===== src/rtl/rv32_pkg.sv =====
// rv32_pkg: shared rv32 pipeline types and constants.
package rv32_pkg;
  localparam int XLEN = 32;
  localparam logic [XLEN-1:0] NOP_INSTR = 32'h0000_0013;
  typedef enum logic [1:0] {IDLE, RUN, HALT} fetch_state_e;
  typedef struct packed {
    logic            valid;
    logic [XLEN-1:0] pc;
    logic [XLEN-1:0] pc_plus4;
    logic [XLEN-1:0] instr;
  } ifid_t;
endpackage


===== src/rtl/ifetch_pc_gen.sv =====
// ifetch_pc_gen: next-PC/next-state priority (redirect > halt > stall > +4).
// FETCH_MISALIGN_CHK_EN: misaligned redirect targets raise an error and halt.
module ifetch_pc_gen
  import rv32_pkg::*;
#(
  parameter logic [XLEN-1:0] RESET_VEC = 32'h0000_0000
) (
  input  fetch_state_e    state,
  input  logic [XLEN-1:0] pc,
  input  logic            stall,
  input  logic            redirect,
  input  logic [XLEN-1:0] redirect_pc,
  input  logic            halt,
  output fetch_state_e    state_nxt,
  output logic [XLEN-1:0] pc_nxt,
  output logic            cap,
  output logic            kill,
  output logic            err_set
);
  logic            mis;
  logic [XLEN-1:0] tgt;
`ifdef FETCH_MISALIGN_CHK_EN
  assign mis = |redirect_pc[1:0];
`else
  assign mis = 1'b0;
`endif
  assign tgt = redirect_pc & ~32'h3;
  always_comb begin
    state_nxt = state;
    pc_nxt    = pc;
    cap       = 1'b0;
    kill      = 1'b0;
    err_set   = 1'b0;
    if (state == IDLE) begin
      pc_nxt    = RESET_VEC;
      state_nxt = RUN;
    end else if (redirect) begin
      kill      = 1'b1;
      err_set   = mis;
      pc_nxt    = mis ? pc : tgt;
      state_nxt = mis ? HALT : RUN;
    end else if (state == RUN) begin
      if (halt) begin
        kill      = 1'b1;
        state_nxt = HALT;
      end else if (!stall) begin
        cap    = 1'b1;
        pc_nxt = pc + 32'd4;
      end
    end
  end
endmodule


===== src/rtl/ifetch.sv =====
// ifetch: rv32 instruction-fetch stage owning the PC and the IF/ID register.
// FETCH_MISALIGN_CHK_EN: enables the sticky misaligned-redirect error.
module ifetch
  import rv32_pkg::*;
#(
  parameter logic [XLEN-1:0] RESET_VEC  = 32'h0000_0000,
  parameter int              IMEM_DEPTH = 1024
) (
  input  logic            i_clk,
  input  logic            i_rst_n,
  input  logic            i_stall,
  input  logic            i_redirect,
  input  logic [XLEN-1:0] i_redirect_pc,
  input  logic            i_halt,
  output logic [XLEN-1:0] o_imem_addr,
  input  logic [XLEN-1:0] i_imem_data,
  output logic            o_id_valid,
  output logic [XLEN-1:0] o_id_pc,
  output logic [XLEN-1:0] o_id_pc_plus4,
  output logic [XLEN-1:0] o_id_instr,
  output logic            o_fetch_err
);
  fetch_state_e    state, state_nxt;
  logic [XLEN-1:0] pc, pc_nxt;
  logic            cap, kill, err_set, err;
  ifid_t           ifid;

  ifetch_pc_gen #(.RESET_VEC(RESET_VEC)) u_pc_gen (
    .state       (state),
    .pc          (pc),
    .stall       (i_stall),
    .redirect    (i_redirect),
    .redirect_pc (i_redirect_pc),
    .halt        (i_halt),
    .state_nxt   (state_nxt),
    .pc_nxt      (pc_nxt),
    .cap         (cap),
    .kill        (kill),
    .err_set     (err_set)
  );

  always_ff @(posedge i_clk or negedge i_rst_n)
    if (!i_rst_n) begin
      state <= IDLE;
      pc    <= RESET_VEC;
      err   <= 1'b0;
      ifid  <= '{valid: 1'b0, pc: '0, pc_plus4: '0, instr: NOP_INSTR};
    end else begin
      state <= state_nxt;
      pc    <= pc_nxt;
      err   <= err | err_set;
      if (cap)
        ifid <= '{valid: 1'b1, pc: pc, pc_plus4: pc + 32'd4, instr: i_imem_data};
      else if (kill) begin
        ifid.valid <= 1'b0;
        ifid.instr <= NOP_INSTR;
      end
    end

  // Word index wraps modulo the memory depth.
  assign o_imem_addr   = (pc >> 2) & 32'(IMEM_DEPTH - 1);
  assign o_id_valid    = ifid.valid;
  assign o_id_pc       = ifid.pc;
  assign o_id_pc_plus4 = ifid.pc_plus4;
  assign o_id_instr    = ifid.instr;
  assign o_fetch_err   = err;
endmodule


===== config.mk =====
export PLATFORM = asap7
export DESIGN_NAME = ifetch
export DESIGN_NICKNAME = d
export VERILOG_FILES = /design/src/rtl/rv32_pkg.sv /design/src/rtl/ifetch_pc_gen.sv /design/src/rtl/ifetch.sv
export SDC_FILE = /design/constraint.sdc
export NUM_CORES = 1
export LEC_CHECK = 0
export BUFFER_PORTS_ARGS = -buffer_cell BUFx2_ASAP7_75t_R
export CAP_MARGIN = 5
export CORE_UTILIZATION = 40
export CORNER = WC
export DETAILED_ROUTE_END_ITERATION = 16
export PLACE_DENSITY = 0.68
export RECOVER_POWER = 100
export SYNTH_ARGS = -nofsm -noshare
export SYNTH_HDL_FRONTEND = slang
export SYNTH_SLANG_ARGS = --single-unit

===== constraint.sdc =====
# times in ps, capacitances in fF
create_clock -name i_clk -period 475 [get_ports i_clk]
set_input_delay 95 -clock i_clk [delete_from_list [all_inputs] [get_ports i_clk]]
set_output_delay 95 -clock i_clk [all_outputs]
set_load 10 [all_outputs]

# Word-level counts from Yosys, hierarchy flattened
# Cells that the tools add are included.
[op_classes]
addsub = 1
eq_ne = 3
n_mux = 22
reduce_logical = 6
[op_table]
columns = ["cell", "n"]
rows = [
  ["$mux 32", 7],
  ["$add 32x3->32 const B", 1],
  ["$mux 1", 11],
  ["$mux 2", 4],
  ["$reduce_bool 3->1", 2],
  ["$ne 3x1->1 const B", 1],
  ["$ne 3x2->1 const B", 1],
  ["$reduce_and 3->1", 1],
  ["$eq 2x1->1 const B", 1],
  ["$logic_not 2->1", 1],
  ["$reduce_and 2->1", 1],
  ["$reduce_bool 2->1", 1],
]
[word_totals]
ff_bits = 131
input_bits = 69

# Depth between registers and ports, before layout
# Gate-level depths: netlist of run 1.
[logic_depth]
word_depth = 6
depth_mapped = 9
mapped_depth_nobuf = 5

# Hierarchy
# From an unflattened synthesis of run 1, not the netlist that was laid out.
[unflattened]
cells_unflattened = 791
area_unflattened_um2 = 110.021
[modules_own_cells]
columns = ["module", "instances", "cells_each", "area_each_um2", "seq_area_each_um2"]
rows = [
  ["ifetch", 1, 610, 89.317, 49.280],
  ["ifetch_pc_gen", 1, 181, 20.704, 0.000],
]

# Worst setup path before layout of run 1
# Ideal clock, no wire load.
[synth_path]
path_type = "register -> register"
startpoint = "reg pc[3]"
endpoint = "reg ifid, in the netlist o_id_pc_plus4[20]"
setup_time_ps = 34.0
t_arrival_ps = 455.8
setup_slack_ps = -14.8
stages_incl_launch_ff = 9
path_buffers = 3
path_cell_list = "DFFASRHQNx1 -> OR5x1 -> BUFx6f -> OR3x1 -> BUFx6f -> BUFx12f -> OR4x1 -> AOI21x1 -> AO21x2"
[synth_via]
elab_chain_cells = 1
[synth_lines]
columns = ["item", "line_no", "text"]
rows = [
  ["start: declaration", "ifetch.sv:24", "logic [XLEN-1:0] pc, pc_nxt;"],
  ["start signal: assignment", "ifetch.sv:50", "pc <= pc_nxt;"],
  ["$add 32x3->32", "ifetch.sv:53", "ifid <= '{valid: 1'b1, pc: pc, pc_plus4: pc + 32'd4, instr: i_imem_data};"],
  ["end signal: assignment", "ifetch.sv:47", "ifid <= '{valid: 1'b0, pc: '0, pc_plus4: '0, instr: NOP_INSTR};"],
  ["end signal: assignment", "ifetch.sv:53", ""],
  ["end: declaration", "ifetch.sv:26", "ifid_t ifid;"],
]
# Every way passes these cells.
# A chain may end at the register's enable or synchronous reset.

# Final worst setup path of run 1
[layout_path]
startpoint = "reg pc[6]"
endpoint = "reg pc[17]"
[layout_via]
elab_chain_cells = 6
[layout_lines]
columns = ["item", "line_no", "text"]
rows = [
  ["$add 32x3->32", "ifetch_pc_gen.sv:48", "pc_nxt = pc + 32'd4;"],
  ["$mux 32", "ifetch_pc_gen.sv:46", "end else if (!stall) begin"],
  ["$mux 32", "ifetch_pc_gen.sv:43", "if (halt) begin"],
  ["$mux 32", "ifetch_pc_gen.sv:42", "end else if (state == RUN) begin"],
  ["$mux 32", "ifetch_pc_gen.sv:37", "end else if (redirect) begin"],
  ["$mux 32", "ifetch_pc_gen.sv:34", "if (state == IDLE) begin"],
]
# Every way passes these cells. The select of a mux whose other input is x is not followed.

==> flow_summary.json, run 1 <==
{
  "synth.avg_cell_area_um2": 0.137,
  "start_kind": "flip-flop",
  "netlist_area_um2": 93.7,
  "ctsLongestPathBuffers": 2,
  "core_area_um2": 231,
  "drive_gt1_share_pct": 36.0,
  "power_uw": 943,
  "drv_slew": 53,
  "rr_startpoint": "pc[6]",
  "max_freq_mhz": 2160,
  "gr-total-overflow": 0,
  "dr.first_iter.drc_count": 213,
  "synth_cell_types": 31,
  "critPathMostFrequentCell": "OR3x1",
  "grt_first_pass_wirelength_mm": 3.38,
  "seqCellArea_um2": 47.4,
  "status": "complete, but fails checks",
  "yosysMostFrequentCell": "INVx1",
  "row_count": 56,
  "cp-end-kind": "flip-flop",
  "gp_congestion": 0.571,
  "period_share_pct": 97.4,
  "min_from": "i_imem_data[6]",
  "cp_num_buf_inv": 1,
  "setup_ws_ps": 12.2,
  "syn2layout_area_growth_pct": 25.8,
  "die-area_um2": 300,
  "path_clk_slew_ps": 22,
  "slowest_delay_ps": 96,
  "syn_inst": 684,
  "antennaDiodeCount": 0,
  "failed_checks": "slew limit",
  "drc": 0,
  "routed_wl_mm": 2.18,
  "dr.pass1.iters": 4,
  "p_leak_uw": 1.06,
  "cts_tree": "built",
  "seq_area_frac_synth_pct": 50.5,
  "die-height_um": 17.3,
  "min_period_ps": 463,
  "maxCapViolations": 0,
  "path_class": "flip-flop to flip-flop",
  "via_per_inst": 6.52,
  "worstMarginPinSlew_ps": 374,
  "drtAntennaViolNets": 0,
  "nets": 1046,
  "dr_total_vias": 7184,
  "relSlewSlack_pct": -16.9,
  "critPathRequiredTime_ps": 564,
  "yosysTopAreaCell": "DFFASRHQNx1",
  "arrival_ps": 551,
  "synthTopCellsByCount": "INVx1 (133), DFFASRHQNx1 (125), BUFx2 (102)",
  "routedWlPerCell_um": 1.97,
  "path_max_fanout": 18,
  "synth_top_area_share_pct": 50.5,
  "cts_made_buffers": 17,
  "port-buffer-count": 169,
  "clock-sinks": 125,
  "fin_setup_tns_ps": 0,
  "grt_max_degree": 53,
  "synthArstFlopShare_pct": 100,
  "pin_count": 199,
  "critPathSlowestCell": "DFFASRHQNx1",
  "pre_cts_ws_ps": 23.2,
  "cpLargestDelayFamily": "simple AND/OR/NAND/NOR gates",
  "post-dp-hpwl_mm": 1.58,
  "start_util_pct": 40.6,
  "worstPathCellList": "OR5x1, OR3x1, BUFx6f, OR3x1, OAI22x1, AO22x2",
  "skew_ps": 7.84,
  "setup_viol": 0,
  "nFillCells": 1284,
  "cp-startpoint": "pc[6]",
  "powerDensity_mw_per_mm2": 8000,
  "multi_input_area_um2": 32.3,
  "clk_latency_ps": 122,
  "track_usage_pct": 8.78,
  "htree_levels": 4,
  "grt_pass1_vias": 6642,
  "yosysWarnings": 1,
  "hold_viol": 0,
  "hold_path.class": "input pin to flip-flop",
  "vdd_drop_max_mv": 2.82,
  "cts_root_buffer": "BUFx4",
  "synth_flop_cell": "DFFASRHQNx1",
  "ys_ff_latch": 125,
  "die_w_um": 17.3,
  "rsz0062_at_grt": "no",
  "ys_top_cells_by_area": "DFFASRHQNx1 (51%), BUFx2 (7.9%), AO32x1 (6.5%)"
}
per-stage QoR:
stage / area, µm² / util [%] / std cells / hold WS (ps)
2_1_floorplan: 100 / - / 834 / 52.2
3_5_place_dp: 112 / 48.3 / 1051 / 85.7
4_1_cts: 117 / 50.7 / 1087 / 2.27
3_3_place_gp: 112 / 48.3 / 1051 / 84.4
6_report: 118 / 51.1 / 1102 / 6.78
5_1_grt: 118 / 51.1 / 1102 / 0.00674
state kept, by name, summed over array words and instances (netlist names):
| register | flops |
|---|---|
| o_id_instr | 32 |
| state | 2 |
| o_id_valid | 1 |
| pc | 30 |
| o_id_pc | 30 |
| o_id_pc_plus4 | 30 |
routing by layer:
| metal | track usage, % | wire [µm] | vias up |
|---|---|---|---|
| M7 | 0 | 0 | - |
| M4 | 5.20 | 301 | 105 |
| M5 | 2.71 | 88 | 0 |
| M1 | - | - | 2643 |
| M3 | 16.1 | 975 | 509 |
| M2 | 19.6 | 809 | 3927 |
| M6 | 0 | 0 | 0 |
worst register-to-register path, stage by stage, from the launching register on:
cell and delay [ps]:
DFFASRHQNx1 96, OR5x1 95, OR3x1 57, BUFx6f 41
OR3x1 74, OAI22x1 28, AO22x2 38
layout make-up:
| cell class | count | share of cell area [%] |
|---|---|---|
| inverter | 133 | 4.94 |
| sequential | 125 | 40.2 |
| timing repair buffer | 230 | 14.6 |
| clock inverter | 7 | 0.507 |
| tap | 112 | 2.77 |
| tie | 152 | 5.64 |
| clock buffer | 25 | 3.94 |
| multi-input combinational | 318 | 27.4 |
timing repair:
| action | CTS | global route |
|---|---|---|
| endpoints found under the hold margin | 9 | 15 |
| setup buffers | 0 | 0 |
| hold buffers | 4 | 15 |
| endpoints found under the setup margin | 0 | 4 |
| resized for setup | 0 | 4 |
cell families (layout without fill, tap and decap cells):
logic type	count (synthesis)	in the layout	synth area share, %
buffers and inverters	239	395	14.9
AOI/OAI and AO/OA	177	177	20.1
xor gates and xnor gates	12	12	2.07
DFF	125	125	50.5
and+or+nand+nor	129	129	12.3
other	2	152	0.0933
power breakdown:
part	switching (µW)	leakage (µW)	internal, µW
clock	102	0.104	162
combinational	272	0.665	120
sequential	20.0	0.294	266
total	394	1.06	548
cells in the final DEF, fill, tap and decap left out, types with 2 or more instances in the layout:
cell type      n
AND2x2        30
AND3x1         6
AO21x1        57
AO21x2         4
AO221x1        2
AO22x1         8
AO32x1        52
AOI21x1        7
AOI22x1        3
BUFx10        19
BUFx2        221
BUFx3          5
BUFx6f         5
BUFx8          3
DFFASRHQNx1  125
INVx1        132
INVx3          3
INVx4          2
INVx5          2
NAND2x1       10
NOR2x1        12
OA211x2        2
OA21x2        35
OAI21x1        3
OR2x2          8
OR3x1         49
OR4x1         11
OR5x1          3
TIEHIx1      125
TIELOx1       27
XNOR2x2       11
final timing paths:
path | end | slack, ps | cells after the start
min in group asynchronous | o_id_instr[27] | 70 | 2
setup reg to reg | pc[17] | 12 | 6
hold / removal | o_id_instr[6] | 7 | 2
setup / recovery | pc[17] | 12 | 6
hold reg to reg | o_id_pc[18] | 83 | 1
max in group asynchronous | pc[10] | 132 | 3
Note: power is estimated with default switching activity, not from simulation.
==> run 2: changes to the inputs <==
--- a/config.mk
+++ b/config.mk
@@ -10,7 +10,7 @@
 export CORE_UTILIZATION = 40
 export CORNER = WC
 export DETAILED_ROUTE_END_ITERATION = 16
-export PLACE_DENSITY = 0.68
+export PLACE_DENSITY = 0.66
 export RECOVER_POWER = 100
 export SYNTH_ARGS = -nofsm -noshare
 export SYNTH_HDL_FRONTEND = slang
==> run 2 against run 1 <==
Compared with the run above:
- die area stayed put
- the flow still finishes with violations (slew limit)
- core utilization down 0.25 points
- clock-buffer cell count unchanged
- power barely moved
- first-iteration DRC count decreased by 8.9%
- highest routed layer unchanged
- non-clock buffer count is 7 lower
- largest power group unchanged
- final area shrank 0.49%
- cell count down 0.64%
- largest cell class unchanged
- global-route usage hardly changed
==> flow_summary.json, run 2 (same netlist as run 1, synthesis figures left out) <==
{
  "die_w_um": 17.3,
  "design_area_um2": 117,
  "start_kind": "flip-flop",
  "period_share_pct": 97.5,
  "path_max_fanout": 18,
  "status": "complete, but fails checks",
  "cts_root_buffer": "BUFx4",
  "htree_levels": 4,
  "dr.first_iter.drc_count": 194,
  "arrival_ps": 551,
  "row_count": 56,
  "holdWs_ps": 6.67,
  "maxCapViolations": 0,
  "path_class": "flip-flop to flip-flop",
  "relSlewSlack_pct": -26.9,
  "dr.pass1.iters": 4,
  "fin_cells": 1095,
  "failed_checks": "slew limit",
  "dpl_cell_area_um2": 111,
  "core_area_um2": 231,
  "routed_wl_mm": 2.17,
  "fin_setup_tns_ps": 0,
  "grt_max_degree": 61,
  "drtAntennaViolNets": 0,
  "path_clk_slew_ps": 22,
  "dr_wl_m3_um": 982,
  "drc": 0,
  "rr_startpoint": "pc[6]",
  "dr_total_vias": 7140,
  "syn2layout_area_growth_pct": 25.2,
  "routedWlPerCell_um": 1.98,
  "powerDensity_mw_per_mm2": 8030,
  "clk_latency_ps": 123,
  "grt_pass1_vias": 6647,
  "hold_depth": 2,
  "track_usage_pct": 8.74,
  "pin_count": 199,
  "power_uw": 943,
  "setup_viol": 0,
  "vdd_drop_max_mv": 2.46,
  "p_sw_uw": 394,
  "drive_gt1_share_pct": 35.5,
  "final_cell_mix": "BUFx2 (216), INVx1 (132), DFFASRHQNx1 (125), TIEHIx1 (125), AO21x1 (57)",
  "largest_reg_flops": 32,
  "hold_end": "o_id_instr[10]",
  "place_inst": 1048,
  "max_freq_mhz": 2160,
  "cts_setup_buffers": 0,
  "switching_share_pct": 41.7,
  "cp-end-kind": "flip-flop",
  "drv_slew": 61,
  "ctsLongestPathBuffers": 2,
  "port-buffer-count": 169,
  "p_int_uw": 548,
  "start_util_pct": 40.6,
  "p_leak_uw": 1.05,
  "mostFrequentLayoutCell": "BUFx2",
  "gp_congestion": 0.559,
  "seqPwrFrac_pct": 30.4,
  "worst_r2r_path_depth": 6,
  "hold_viol": 0,
  "rsz0062_at_grt": "no",
  "worstMarginPinSlew_ps": 406,
  "gr-total-overflow": 0,
  "reg2reg_to": "pc[17]",
  "clock-sinks": 125,
  "min_from": "i_imem_data[10]",
  "antennaDiodeCount": 0,
  "wl_m2_um": 807,
  "p_clk_share_pct": 28.2,
  "die-height_um": 17.3,
  "via_per_inst": 6.52,
  "cts_tree": "built",
  "highest_layer": "M5",
  "die-area_um2": 300,
  "nets": 1039,
  "skew_ps": 8.93,
  "dr_wl_m4_um": 295,
  "critPathRequiredTime_ps": 563,
  "reg2reg_slack_ps": 12,
  "post-dp-hpwl_mm": 1.55,
  "hold_path.class": "input pin to flip-flop",
  "cts_made_buffers": 17,
  "combPwrFrac_pct": 41.5,
  "grt_first_pass_wirelength_mm": 3.34,
  "min_period_ps": 463
}
==> run 2: cell count changes in the layout (fill, tap and decap cells not counted) <==
cell / previous run / this run
BUFx10: 19 / 20
BUFx2: 221 / 216
BUFx3: 5 / 4
BUFx6f: 5 / 4
BUFx8: 3 / 2
INVx3: 3 / 2
INVx4: 2 / 5
INVx5: 2 / 0
==> run 2: stage by stage <==
| stage | setup WS, ps | utilization [%] |
|---|---|---|
| final | 12.0 | 50.8 |
| after global routing | 0.773 | 50.8 |
| after CTS | 6.08 | 50.6 |
| after detailed placement | 20.6 | 48.2 |
| after global placement | 23.3 | 48.2 |
| after floorplan | -10.3 | - |
==> run 2: layout make-up <==
| type | count | area [µm²] |
|---|---|---|
| Multi-Input combinational cell | 318 | 32.3 |
| Fill cell | 1295 | 114 |
| Inverter | 133 | 5.83 |
| Timing Repair Buffer | 223 | 16.7 |
| Sequential cell | 125 | 47.4 |
| Clock buffer | 25 | 4.68 |
| Tap cell | 112 | 3.27 |
| Clock inverter | 7 | 0.583 |
| Tie cell | 152 | 6.65 |
==> run 2: worst max path at each step <==
stage | start | endpoint | slack (ps) | depth (start not counted)
2_1_floorplan | pc[2] | o_id_pc_plus4[20] | -10 | 9
3_3_place_gp | pc[6] | pc[17] | 23 | 6
3_5_place_dp | pc[6] | pc[17] | 21 | 6
4_1_cts | pc[2] | o_imem_addr[0] | 6 | 3
5_1_grt | pc[6] | pc[17] | 0.8 | 6
6_report | pc[6] | pc[17] | 12 | 6
==> run 2: worst max-delay path: stages (launching register included) <==
cell,delay [ps]
DFFASRHQNx1,96
OR5x1,94
OR3x1,56
BUFx6f,41
OR3x1,72
OAI22x1,28
AO22x2,39
==> run 2: timing repair <==
| action | 4_1_cts | 5_1_grt |
|---|---|---|
| hold buffers | 4 | 11 |
| endpoints found under the hold margin | 37 | 11 |
| setup endpoints to repair | 0 | 2 |
| resized for setup | 0 | 2 |
==> run 2: layer usage <==
layer  track usage (%)  up-vias
M6                   0        0
M2                19.5     3905
M3                16.2      486
M4                4.85      120
M7                   0        -
M1                   -     2629
M5                2.85        0
==> run 2: power by group through the flow <==
stage / Clock, µW / Combinational, µW / Sequential (µW)
after floorplan: 0 / 319 / 292
after global placement: 0 / 391 / 290
after detailed placement: 0 / 392 / 290
after CTS: 268 / 393 / 286
after global routing: 276 / 406 / 289
final: 265 / 391 / 286
==> run 3: changes to the inputs <==
--- a/config.mk
+++ b/config.mk
@@ -7,10 +7,11 @@
 export LEC_CHECK = 0
 export BUFFER_PORTS_ARGS = -buffer_cell BUFx2_ASAP7_75t_R
 export CAP_MARGIN = 5
-export CORE_UTILIZATION = 40
+export CORE_UTILIZATION = 50
 export CORNER = WC
+export CTS_BUF_LIST = BUFx4_ASAP7_75t_R
 export DETAILED_ROUTE_END_ITERATION = 16
-export PLACE_DENSITY = 0.66
+export PLACE_DENSITY = 0.76
 export RECOVER_POWER = 100
 export SYNTH_ARGS = -nofsm -noshare
 export SYNTH_HDL_FRONTEND = slang
==> run 3 against run 2 <==
Compared with the run above:
- the run still ends with slew limit unresolved
- combinational power hardly changed
- global-route usage is 1.4 points higher
- final area is 3.1% lower
- flip-flop and latch count stayed put
- power is 12% lower
- worst setup slack better by 7.8 ps
- hold slack better by 4.4 ps
- clock power is 42% lower
==> flow_summary.json, run 3 (same netlist as run 1, synthesis figures left out) <==
{
  "wl_m2_um": 704,
  "endpoint": "pc[17]",
  "routed_wl_mm": 2.03,
  "p_leak_uw": 0.982,
  "mostFrequentLayoutCell": "BUFx2",
  "failed_checks": "slew limit",
  "post-dp-hpwl_mm": 1.51,
  "worst_r2r_path_depth": 6,
  "critPathSlowestCell": "DFFASRHQNx1",
  "nFillCells": 1033,
  "worstPathCellList": "OR5x1, OR3x1, BUFx6f, OR3x1, OAI22x1, AO22x2",
  "hold_viol": 0,
  "arrival_ps": 533,
  "maxCapViolations": 0,
  "reg2reg_to": "pc[17]",
  "syn2layout_area_growth_pct": 21.3,
  "period_share_pct": 95.8,
  "min_period_ps": 455,
  "rsz0062_at_grt": "no",
  "worstMarginPinSlew_ps": 430,
  "vdd_drop_max_mv": 1.94,
  "clk_latency_ps": 108,
  "reg2reg_slack_ps": 20,
  "seqCellArea_um2": 47.4,
  "path_max_fanout": 18,
  "setup_viol": 0,
  "dr.first_iter.drc_count": 136,
  "multi_input_area_um2": 32.3,
  "path_class": "flip-flop to flip-flop",
  "ctsResizeCount": 0,
  "row_count": 50,
  "hold_depth": 3,
  "die-height_um": 15.7,
  "grt_pass1_vias": 6465,
  "gr-total-overflow": 0,
  "nets": 1028,
  "htree_levels": 4,
  "critPathMostFrequentCell": "OR3x1",
  "die_w_um": 15.7,
  "dr_wl_m3_um": 915,
  "dr_wl_m4_um": 311,
  "cts_hold_buf": 0,
  "core_area_um2": 184,
  "critPathRequiredTime_ps": 552,
  "cts_setup_buffers": 0,
  "cts_tree": "built",
  "routedWlPerCell_um": 1.89,
  "start_util_pct": 50.8,
  "cp-startpoint": "pc[5]",
  "fin_cells": 1072,
  "start_kind": "flip-flop",
  "min_from": "i_imem_data[1]",
  "drtAntennaViolNets": 0,
  "gp_congestion": 0.562,
  "grt_max_degree": 62,
  "skew_ps": 7.41,
  "slowest_delay_ps": 95,
  "final_cell_mix": "BUFx2 (207), INVx1 (132), DFFASRHQNx1 (125), TIEHIx1 (125), AO21x1 (58)",
  "design_area_um2": 114,
  "antennaDiodeCount": 0,
  "fin_setup_tns_ps": 0,
  "drive_gt1_share_pct": 34.7,
  "power_uw": 830,
  "cts_made_buffers": 17,
  "pin_count": 199,
  "place_inst": 1040,
  "grt_first_pass_wirelength_mm": 3.21,
  "dpl_cell_area_um2": 111,
  "path_clk_slew_ps": 32,
  "largest_reg_flops": 32,
  "rr_startpoint": "pc[5]",
  "dr.pass1.iters": 4,
  "port-buffer-count": 169,
  "status": "complete, but fails checks",
  "relSlewSlack_pct": -34.3,
  "cts_root_buffer": "BUFx4",
  "die-area_um2": 246,
  "track_usage_pct": 10.1,
  "ctsLongestPathBuffers": 2,
  "hold_path.class": "input pin to flip-flop",
  "dr_total_vias": 7105,
  "max_freq_mhz": 2200,
  "via_per_inst": 6.63,
  "drv_slew": 62,
  "powerDensity_mw_per_mm2": 7290,
  "drc": 0,
  "cp-end-kind": "flip-flop",
  "clock-sinks": 125
}
-- run 3: through the flow --
| step | utilization [%] | hold slack, ps | setup WS (ps) |
|---|---|---|---|
| 2_1_floorplan | - | 52.2 | -10.3 |
| 3_3_place_gp | 60.2 | 85.0 | 26.8 |
| 3_5_place_dp | 60.2 | 85.7 | 22.4 |
| 4_1_cts | 61.8 | 6.54 | 16.6 |
| 5_1_grt | 61.7 | 1.29 | 0.596 |
| 6_report | 61.7 | 11.1 | 19.8 |
-- run 3: worst max-delay path, delay by kind of cell, from the launching register on --
family | cells | cell delay, ps
AO/OA/AOI/OAI | 2 | 68
buffers and inverters | 1 | 40
flip-flops | 1 | 95
AND/OR/NAND/NOR | 3 | 218
-- run 3: layout make-up --
| class | count | area share, % |
|---|---|---|
| Clock inverter | 13 | 0.820 |
| Tie cell | 152 | 5.85 |
| Sequential cell | 125 | 41.7 |
| Multi-Input combinational cell | 318 | 28.4 |
| Timing Repair Buffer | 212 | 13.9 |
| Inverter | 133 | 5.13 |
| Tap cell | 100 | 2.56 |
| Clock buffer | 19 | 1.70 |
-- run 3: routing by layer --
metal / up-vias / GRT usage (%) / share of wire [%]
M4: 120 / 5.50 / 15
M2: 3798 / 22.7 / 35
M1: 2607 / - / -
M3: 580 / 18.4 / 45
M5: 0 / 3.73 / 4.8
M7: - / 0 / 0
M6: 0 / 0 / 0
-- run 3: power breakdown --
| group | switching, µW | internal, µW |
|---|---|---|
| registers | 20.1 | 265 |
| clock network | 91.6 | 63.8 |
| logic | 271 | 118 |
| total | 382 | 447 |
-- run 3: how the worst min path moves through the flow --
stage,end,slack [ps]
finish,o_id_instr[1],11
floorplan,o_id_instr[0],52
detailed placement,o_id_pc[18],86
CTS,o_id_instr[1],7
global route,o_id_instr[1],1
global placement,o_id_pc[18],85
